`src/rtl/uart_pkg.sv`:
```
// Shared definitions for the UART transmit path: FSM state encoding, default
// baud divisor and the frame-length helper.
package uart_pkg;

  localparam int DEFAULT_CLKS_PER_BIT = 868;

  typedef enum logic [2:0] {
    IDLE   = 3'd0,
    START  = 3'd1,
    DATA   = 3'd2,
    PARITY = 3'd3,
    STOP   = 3'd4
  } uart_state_e;

  // Clock cycles for which busy stays high for one complete frame.
  function automatic int unsigned frame_cycles(input int unsigned clks_per_bit,
                                               input int unsigned data_width,
                                               input int unsigned parity_en,
                                               input int unsigned stop_bits);
    return clks_per_bit * (1 + data_width + parity_en + stop_bits);
  endfunction

endpackage

```
`src/rtl/uart_baud_counter.sv`:
```
// Bit-period counter: counts 0..CLKS_PER_BIT-1 and flags the terminal count.
// Clearing on frame accept aligns the first bit period to the accept edge.
module uart_baud_counter
  import uart_pkg::*;
#(
  parameter int CLKS_PER_BIT = DEFAULT_CLKS_PER_BIT
) (
  input  logic clk,
  input  logic rst,
  input  logic clear,
  output logic tick
);

  localparam int CW = $clog2(CLKS_PER_BIT);
  localparam logic [CW-1:0] TERM = CW'(CLKS_PER_BIT - 1);

  logic [CW-1:0] cnt;

  assign tick = (cnt == TERM);

  always_ff @(posedge clk) begin
    if (rst || clear) begin
      cnt <= '0;
    end else if (tick) begin
      cnt <= '0;
    end else begin
      cnt <= cnt + CW'(1);
    end
  end

endmodule

```
`src/rtl/uart_tx_serializer.sv`:
```
// UART transmit serializer: start bit, LSB-first data, optional parity, 1 or 2
// stop bits. tx, busy and tx_ready are all driven straight from flops.
module uart_tx_serializer
  import uart_pkg::*;
#(
  parameter int DATA_WIDTH   = 8,
  parameter int CLKS_PER_BIT = DEFAULT_CLKS_PER_BIT,
  parameter int PARITY_EN    = 0,
  parameter int PARITY_ODD   = 0,
  parameter int STOP_BITS    = 1
) (
  input  logic                  clk,
  input  logic                  rst,
  input  logic [DATA_WIDTH-1:0] data_in,
  input  logic                  tx_start,
  output logic                  tx,
  output logic                  busy,
  output logic                  tx_ready,
  output logic                  tx_done
);

  if (STOP_BITS != 1 && STOP_BITS != 2) begin : g_bad_stop_bits
    $error("uart_tx_serializer: STOP_BITS must be 1 or 2");
  end
  if (DATA_WIDTH < 5 || DATA_WIDTH > 9) begin : g_bad_data_width
    $error("uart_tx_serializer: DATA_WIDTH must be 5..9");
  end
  if (CLKS_PER_BIT < 2) begin : g_bad_clks_per_bit
    $error("uart_tx_serializer: CLKS_PER_BIT must be >= 2");
  end

  localparam int BW = $clog2(DATA_WIDTH + 1);
  localparam logic [BW-1:0] BIT_LAST  = BW'(DATA_WIDTH - 1);
  localparam logic          STOP_LAST = 1'(STOP_BITS - 1);

  uart_state_e           state, state_n;
  logic [DATA_WIDTH-1:0] shift_reg, shift_n;
  logic                  parity_q, parity_n;
  logic [BW-1:0]         bit_cnt, bit_cnt_n;
  logic                  stop_cnt, stop_cnt_n;
  logic                  tx_q, tx_n;
  logic                  busy_q, busy_n;
  logic                  ready_q;
  logic                  baud_clear;
  logic                  tick;

  uart_baud_counter #(
    .CLKS_PER_BIT(CLKS_PER_BIT)
  ) u_baud (
    .clk  (clk),
    .rst  (rst),
    .clear(baud_clear),
    .tick (tick)
  );

  always_ff @(posedge clk) begin
    if (rst) begin
      state     <= IDLE;
      shift_reg <= '0;
      parity_q  <= 1'b0;
      bit_cnt   <= '0;
      stop_cnt  <= 1'b0;
      tx_q      <= 1'b1;
      busy_q    <= 1'b0;
      ready_q   <= 1'b1;
    end else begin
      state     <= state_n;
      shift_reg <= shift_n;
      parity_q  <= parity_n;
      bit_cnt   <= bit_cnt_n;
      stop_cnt  <= stop_cnt_n;
      tx_q      <= tx_n;
      busy_q    <= busy_n;
      ready_q   <= ~busy_n;
    end
  end

  // tx_n is the line level for the cycle after the edge, so every bit change
  // is decided at the transition that enters the new bit.
  always_comb begin
    state_n    = state;
    shift_n    = shift_reg;
    parity_n   = parity_q;
    bit_cnt_n  = bit_cnt;
    stop_cnt_n = stop_cnt;
    tx_n       = tx_q;
    busy_n     = busy_q;
    baud_clear = 1'b0;
    tx_done    = 1'b0;
    case (state)
      IDLE: begin
        tx_n = 1'b1;
        if (tx_start) begin
          state_n    = START;
          shift_n    = data_in;
          parity_n   = (^data_in) ^ 1'(PARITY_ODD);
          bit_cnt_n  = '0;
          stop_cnt_n = 1'b0;
          tx_n       = 1'b0;
          busy_n     = 1'b1;
          baud_clear = 1'b1;
        end
      end
      START: begin
        if (tick) begin
          state_n = DATA;
          tx_n    = shift_reg[0];
        end
      end
      DATA: begin
        if (tick) begin
          if (bit_cnt == BIT_LAST) begin
            bit_cnt_n = '0;
            if (PARITY_EN != 0) begin
              state_n = PARITY;
              tx_n    = parity_q;
            end else begin
              state_n = STOP;
              tx_n    = 1'b1;
            end
          end else begin
            bit_cnt_n = bit_cnt + BW'(1);
            shift_n   = shift_reg >> 1;
            tx_n      = shift_n[0];
          end
        end
      end
      PARITY: begin
        if (tick) begin
          state_n = STOP;
          tx_n    = 1'b1;
        end
      end
      STOP: begin
        tx_n = 1'b1;
        if (tick) begin
          if (stop_cnt == STOP_LAST) begin
            state_n    = IDLE;
            stop_cnt_n = 1'b0;
            busy_n     = 1'b0;
            tx_done    = 1'b1;
          end else begin
            stop_cnt_n = stop_cnt + 1'b1;
          end
        end
      end
      default: begin
        state_n = IDLE;
        tx_n    = 1'b1;
        busy_n  = 1'b0;
      end
    endcase
  end

  assign tx       = tx_q;
  assign busy     = busy_q;
  assign tx_ready = ready_q;

endmodule

```
`config.mk`:
```
export PLATFORM = ihp-sg13g2
export DESIGN_NAME = uart_tx_serializer
export DESIGN_NICKNAME = d
export VERILOG_FILES = /design/src/rtl/uart_pkg.sv /design/src/rtl/uart_baud_counter.sv /design/src/rtl/uart_tx_serializer.sv
export SDC_FILE = /design/constraint.sdc
export NUM_CORES = 1
export LEC_CHECK = 0
export BUFFER_PORTS_ARGS = -buffer_cell sg13g2_buf_2
export CAP_MARGIN = 20
export CORE_MARGIN = 35
export CORE_UTILIZATION = 35
export DETAILED_ROUTE_END_ITERATION = 8
export PLACE_DENSITY = 0.55
export REMOVE_ABC_BUFFERS = 1
export SKIP_CTS_REPAIR_TIMING = 1
export SYNTH_ARGS = -nofsm -noshare
export SYNTH_HDL_FRONTEND = slang
export SYNTH_SLANG_ARGS = --single-unit
```
`constraint.sdc`:
```
create_clock -name clk -period 1.3 [get_ports clk]
set_clock_uncertainty 0.05 [all_clocks]
set_input_delay 0.26 -clock clk [delete_from_list [all_inputs] [get_ports clk]]
set_output_delay 0.26 -clock clk [all_outputs]
set_load 0.1 [all_outputs]
```
==> impl_metrics.py, run 1 <==
metrics = {
    "final_layout": {
        "largest_reg_flops": 10,
        "layout.nets": 229,
        "finish.utilization_pct": 44.09,
        "multi_input_area_um2": 1163,
        "drive_above_1_share_pct": 15.28,
        "syn2layout_area_growth_pct": 18.81,
        "seqCellArea_um2": 1377,
        "nFillCells": 450,
        "antenna_cells": 0,
        "design_area_um2": 3221,
    },
    "yosys": {
        "synth_comb_area_leader": "simple AND/OR/NAND/NOR gates",
        "netlist_instances": 157,
        "avgSynthCellArea_um2": 17.27,
        "ys_types": 31,
        "ys_seq_area_share_pct": 50.60,
        "yosys.area.top_type": "dfrbpq_1",
        "muxShareOfSynthArea_pct": 4.686,
        "yosysWarnings": 1,
        "synthXorXnorAreaFrac_pct": 4.819,
        "yosys.area_share.simple_pct": 24.16,
        "synth.top_cells.by_area": "dfrbpq_1, nor3_1, mux2_1, a21oi_1, nor2_1",
        "synth_compound_area_share_pct": 9.167,
        "syn_area_um2": 2711,
        "synth_top_area_share_pct": 50.60,
        "ys_ff_latch": 28,
    },
    "min_path": {
        "min_from": "data_in[7]",
        "min_path_cells": 3,
        "holdPathEnd": "shift_reg[7]",
        "hold_path_class": "in2reg",
    },
    "clocking": {
        "path_clk_slew_ps": 50,
        "h-tree-depth": 2,
        "clock_path_buffers": 2,
        "root_buffer": "buf_4",
        "cts_tree": "built",
        "numCtsBuffers": 5,
        "numClockSinks": 28,
        "clock_latency_ps": 190,
    },
    "critical_path": {
        "r2r_slack_ps": 70,
        "slowest_delay_ps": 190,
        "cp_slowest_cell": "dfrbpq_2",
        "worstPathArrival_ps": 1000,
        "crit_path_end_kind": "primary output",
        "cp_max_fo": 2,
        "reg2reg_depth": 7,
        "path_class": "reg2out",
        "startpoint_type": "flip-flop",
        "reg2reg_to": "shift_reg[4]",
        "path_cells": "and4_1 -> and4_2 -> and3_2 -> buf_16",
        "cp.required_ps": 990,
        "rr_startpoint": "u_baud.cnt[9]",
    },
    "route": {
        "routed_wl_mm": 4.425,
        "remaining_drc_errors": 0,
        "antenna_left": 0,
        "wire_per_inst_um": 20.49,
        "drt_first_iter_violations": 52,
        "vias": 1188,
        "avgViaCountPerCell": 5.500,
        "dr.pass1.iters": 4,
    },
    "placement": {
        "dpl.hpwl_mm": 3.544,
        "dpl_cell_area_um2": 3114,
        "gp_congestion": 0.4854,
        "numPortBuffers": 14,
    },
    "sta": {
        "fin_crit_sh_pct": 101.0,
        "worst_pin_slew_ps": 218.0,
        "slew_headroom_pct": 91.30,
        "fin_tns_setup_ps": -12.52,
        "rsz0062_at_grt": "yes",
        "finalHoldViolations": 0,
        "fmax_mhz": 761.9,
        "fanout_violations": 0,
        "worst_slack_ps": -12.52,
        "setup_viol": 1,
        "slew_viol_final": 0,
        "min_period_ps": 1313,
    },
    "floorplanning": {
        "die_area_um2": 24970,
        "pin_count": 15,
        "start_util_pct": 37.11,
        "rows": 22,
        "n_tap_cell": 0,
        "die_x_um": 158.0,
        "die_h_um": 158.0,
        "core_area_um2": 7305,
    },
    "global_routing": {
        "antenna_found_initial": 0,
        "first_global_vias": 1207,
        "grt_usage_pct": 2.477,
        "gr-total-overflow": 0,
        "grt_pass1_wl_mm": 7.027,
        "grt_max_degree": 9,
    },
    "power": {
        "vdd_drop_max_mv": 4.271,
        "powerDensity_nw_per_um2": 519.1,
        "leakagePower_nw": 268.5,
    },
    "outcome": {
        "violations": "setup timing",
        "status": "finished with violations",
    },
    "flow_run": {
        "cap_viol_max_count": 0,
    },
}
-- final cells by class --
class | instances | area share [%]
Inverter | 5 | 0.8451
Multi-Input combinational cell | 114 | 36.11
Tie cell | 28 | 6.310
Timing Repair Buffer | 36 | 11.72
Sequential cell | 28 | 42.76
Clock buffer | 5 | 2.254
-- Yosys cell counts (all sizes together) --
cell type	count
a21o	3
a21oi	14
a22oi	2
and2	3
and3	1
and4	2
buf	8
dfrbpq	28
dlygate4sd1	1
inv	5
mux2	7
nand2	9
nand2b	3
nand3	7
nand3b	1
nand4	4
nor2	17
nor2b	1
nor3	23
o21ai	6
or2	1
or3	1
tiehi	1
xnor2	5
xor2	4
-- how the worst max path moves through the flow --
stage,from,endpoint,slack (ps)
final,u_baud.cnt[9],tx_done,-10
after floorplan,u_baud.cnt[1],tx_done,-20
after detailed placement,u_baud.cnt[8],tx_done,100
after global placement,u_baud.cnt[8],tx_done,130
after CTS,u_baud.cnt[8],tx_done,-130
after global routing,u_baud.cnt[1],tx_done,-60
-- routing by layer --
| metal | track usage, % | part of all wire [%] | vias to the layer above | routed length (µm) |
|---|---|---|---|---|
| Metal3 | 4.019 | 44 | 18 | 1937 |
| Metal4 | 0 | 2.0 | 0 | 89 |
| Metal5 | 0 | 0 | - | 0 |
| Metal1 | - | - | 661 | - |
| Metal2 | 6.103 | 54 | 509 | 2397 |
-- per-stage QoR --
stage	cells	total power, mW	hold WS, ps	worst slack, ps
final	216	1.672	181.5	-12.52
after global routing	216	1.727	179.3	-57.09
after CTS	213	1.682	176.0	-127.1
after detailed placement	208	1.372	224.4	99.19
after global placement	208	1.371	226.6	127.0
after floorplan	175	1.321	203.2	-20.49
-- cell usage in the layout, fill, tap and decap left out --
master / Yosys / routed
tiehi: 1 / 28
dfrbpq_1: 28 / 25
nor3_1: 22 / 22
buf_1: 2 / 17
nor2_1: 16 / 16
a21oi_1: 13 / 13
buf_2: 0 / 13
nand2_1: 9 / 9
buf_4: 3 / 8
nand3_1: 7 / 7
mux2_1: 7 / 7
o21ai_1: 6 / 6
inv_1: 5 / 5
xnor2_1: 5 / 5
nand4_1: 4 / 4
xor2_1: 4 / 4
and2_1: 3 / 3
nand2b_1: 3 / 3
dfrbpq_2: 0 / 3
a21o_1: 2 / 2
a22oi_1: 2 / 2
buf_8: 3 / 2
and4_1: 2 / 1
and4_2: 0 / 1
and3_2: 0 / 1
nor3_2: 1 / 1
nor2_2: 1 / 1
a21oi_2: 1 / 1
a21o_2: 1 / 1
or2_1: 1 / 1
or3_1: 1 / 1
nand3b_1: 1 / 1
nor2b_1: 1 / 1
buf_16: 0 / 1
-- critical path: cells and delay by family (launching register included) --
kind | cells | cell delay (ps)
simple gates | 3 | 520
buf+inv | 1 | 100
flops | 1 | 190
-- where the power goes --
part           switching, mW  internal (mW)
Clock                  0.170          0.142
Combinational         0.0929         0.0528
Sequential            0.0130           1.20
Total                  0.276           1.40
-- cells by family after synthesis --
group                  after synthesis
AO/OA/AOI/OAI                       25
XOR/XNOR                             9
buffers and inverters               14
flip-flops                          28
multiplexers                         7
other                                1
AND/OR/NAND/NOR                     73
(Power assumes the default switching activity.)
==> run 2: changes to the inputs <==
- clock period: 1.3 -> 1.5 ns (I/O delays scaled with it)
==> impl_metrics.py, run 2 (synthesis gave the netlist of run 1 again) <==
metrics = {
    "global_routing": {
        "grt_pass1_wl_mm": 7.344,
        "antenna_found_initial": 0,
        "grt_usage_pct": 2.657,
        "gr-total-overflow": 0,
        "grt_max_degree": 9,
        "first_global_vias": 1233,
    },
    "power": {
        "p_sw_uw": 243.5,
        "powerDensity_nw_per_um2": 468.5,
        "p_clk_share_pct": 19.1,
        "p_seq_share_pct": 72.7,
        "p_comb_share_pct": 8.2,
        "p_int_mw": 1.206,
        "leakagePower_nw": 269.8,
        "vdd_drop_max_mv": 6.051,
        "power.share.switching_pct": 16.80,
    },
    "critical_path": {
        "path_class": "reg2out",
        "r2r_slack_ps": 140,
        "cp.required_ps": 1150,
        "startpoint_type": "flip-flop",
        "worstPathArrival_ps": 1070,
        "cp_max_fo": 3,
        "crit_path_end_kind": "primary output",
    },
    "route": {
        "remaining_drc_errors": 0,
        "wl_metal3_mm": 1.878,
        "metal2_length_mm": 2.574,
        "wire_per_inst_um": 21.86,
        "drt_first_iter_violations": 75,
        "routed_wl_mm": 4.546,
        "antenna_left": 0,
        "dr_wl_metal4_um": 94,
        "dr.pass1.iters": 4,
        "vias": 1187,
        "avgViaCountPerCell": 5.707,
    },
    "sta": {
        "slew_viol_final": 0,
        "rsz0062_at_grt": "no",
        "fmax_mhz": 703.3,
        "finalHoldViolations": 0,
        "slew_headroom_pct": 90.51,
        "worst_pin_slew_ps": 237.9,
        "min_period_ps": 1422,
        "fanout_violations": 0,
        "setup_viol": 0,
        "fin_crit_sh_pct": 94.80,
    },
    "floorplanning": {
        "start_util_pct": 37.11,
        "core_area_um2": 7305,
        "die_h_um": 158.0,
        "die_area_um2": 24970,
        "n_tap_cell": 0,
        "pin_count": 15,
        "rows": 22,
        "die_x_um": 158.0,
    },
    "placement": {
        "dpl.hpwl_mm": 3.591,
        "dpl_cell_area_um2": 2994,
        "numPortBuffers": 14,
        "dp.cells": 201,
        "gp_congestion": 0.4896,
    },
    "clocking": {
        "numCtsBuffers": 5,
        "numClockSinks": 28,
        "cts_tree": "built",
        "h-tree-depth": 2,
        "root_buffer": "buf_4",
        "clock_path_buffers": 2,
        "clock_latency_ps": 200,
        "path_clk_slew_ps": 50,
    },
    "final_layout": {
        "drive_above_1_share_pct": 13.46,
        "final_cell_count_no_fill": 208,
        "design_area_um2": 3094,
        "layout.nets": 221,
        "antenna_cells": 0,
        "syn2layout_area_growth_pct": 14.12,
        "most-common-layout-cells": "tiehi, dfrbpq_1, nor3_1",
        "seqCellArea_um2": 1375,
        "largest_reg_flops": 10,
        "multi_input_area_um2": 1163,
        "nFillCells": 470,
        "mostFrequentLayoutCell": "tiehi",
    },
    "outcome": {
        "status": "complete, no violations",
    },
    "min_path": {
        "hold_path_class": "in2reg",
    },
    "flow_run": {
        "cap_viol_max_count": 0,
    },
}
==> run 2: power by group through the flow <==
| stage | clock network, mW | logic [mW] | registers, mW |
|---|---|---|---|
| after floorplan | 0 | 0.0559 | 1.09 |
| after global placement | 0 | 0.118 | 1.07 |
| after detailed placement | 0 | 0.119 | 1.07 |
| after CTS | 0.288 | 0.120 | 1.05 |
| after global routing | 0.311 | 0.132 | 1.05 |
| final | 0.277 | 0.119 | 1.05 |
==> run 2: final timing paths <==
| path | from | cells past startpoint | to |
|---|---|---|---|
| setup / recovery | u_baud.cnt[8] | 4 | tx_done |
| setup reg to reg | u_baud.cnt[8] | 7 | shift_reg[3] |
| hold / removal | data_in[7] | 3 | shift_reg[7] |
| hold reg to reg | bit_cnt[3] | 2 | bit_cnt[3] |
==> run 2: cell type report <==
class,count,share of cell area (%)
Clock buffer,5,2.346
Timing Repair Buffer,28,8.153
Inverter,5,0.8798
Tie cell,28,6.569
Sequential cell,28,44.46
Multi-Input combinational cell,114,37.60
==> run 2: per-layer routing <==
| layer | GRT usage, % | up-vias | part of all wire [%] |
|---|---|---|---|
| Metal1 | - | 640 | - |
| Metal2 | 6.791 | 526 | 57 |
| Metal3 | 4.120 | 21 | 41 |
| Metal4 | 0 | 0 | 2.1 |
| Metal5 | 0 | - | 0 |
==> run 2: through the flow <==
stage	setup WS, ps	hold slack (ps)	power [mW]	utilization, %	setup TNS (ps)
after floorplan	139.5	203.2	1.145	-	0
after global placement	150.7	216.1	1.184	40.98	0
after detailed placement	113.0	217.9	1.186	40.98	0
after CTS	-121.1	216.3	1.460	41.98	-121.1
after global routing	5.771	215.3	1.498	42.35	0
final	78.03	223.8	1.449	42.35	0
==> run 2: critical path, stage by stage (launching register included) <==
cell	delay (ps)
dfrbpq_1	220
and4_1	180
and4_2	180
and3_1	130
buf_4	170
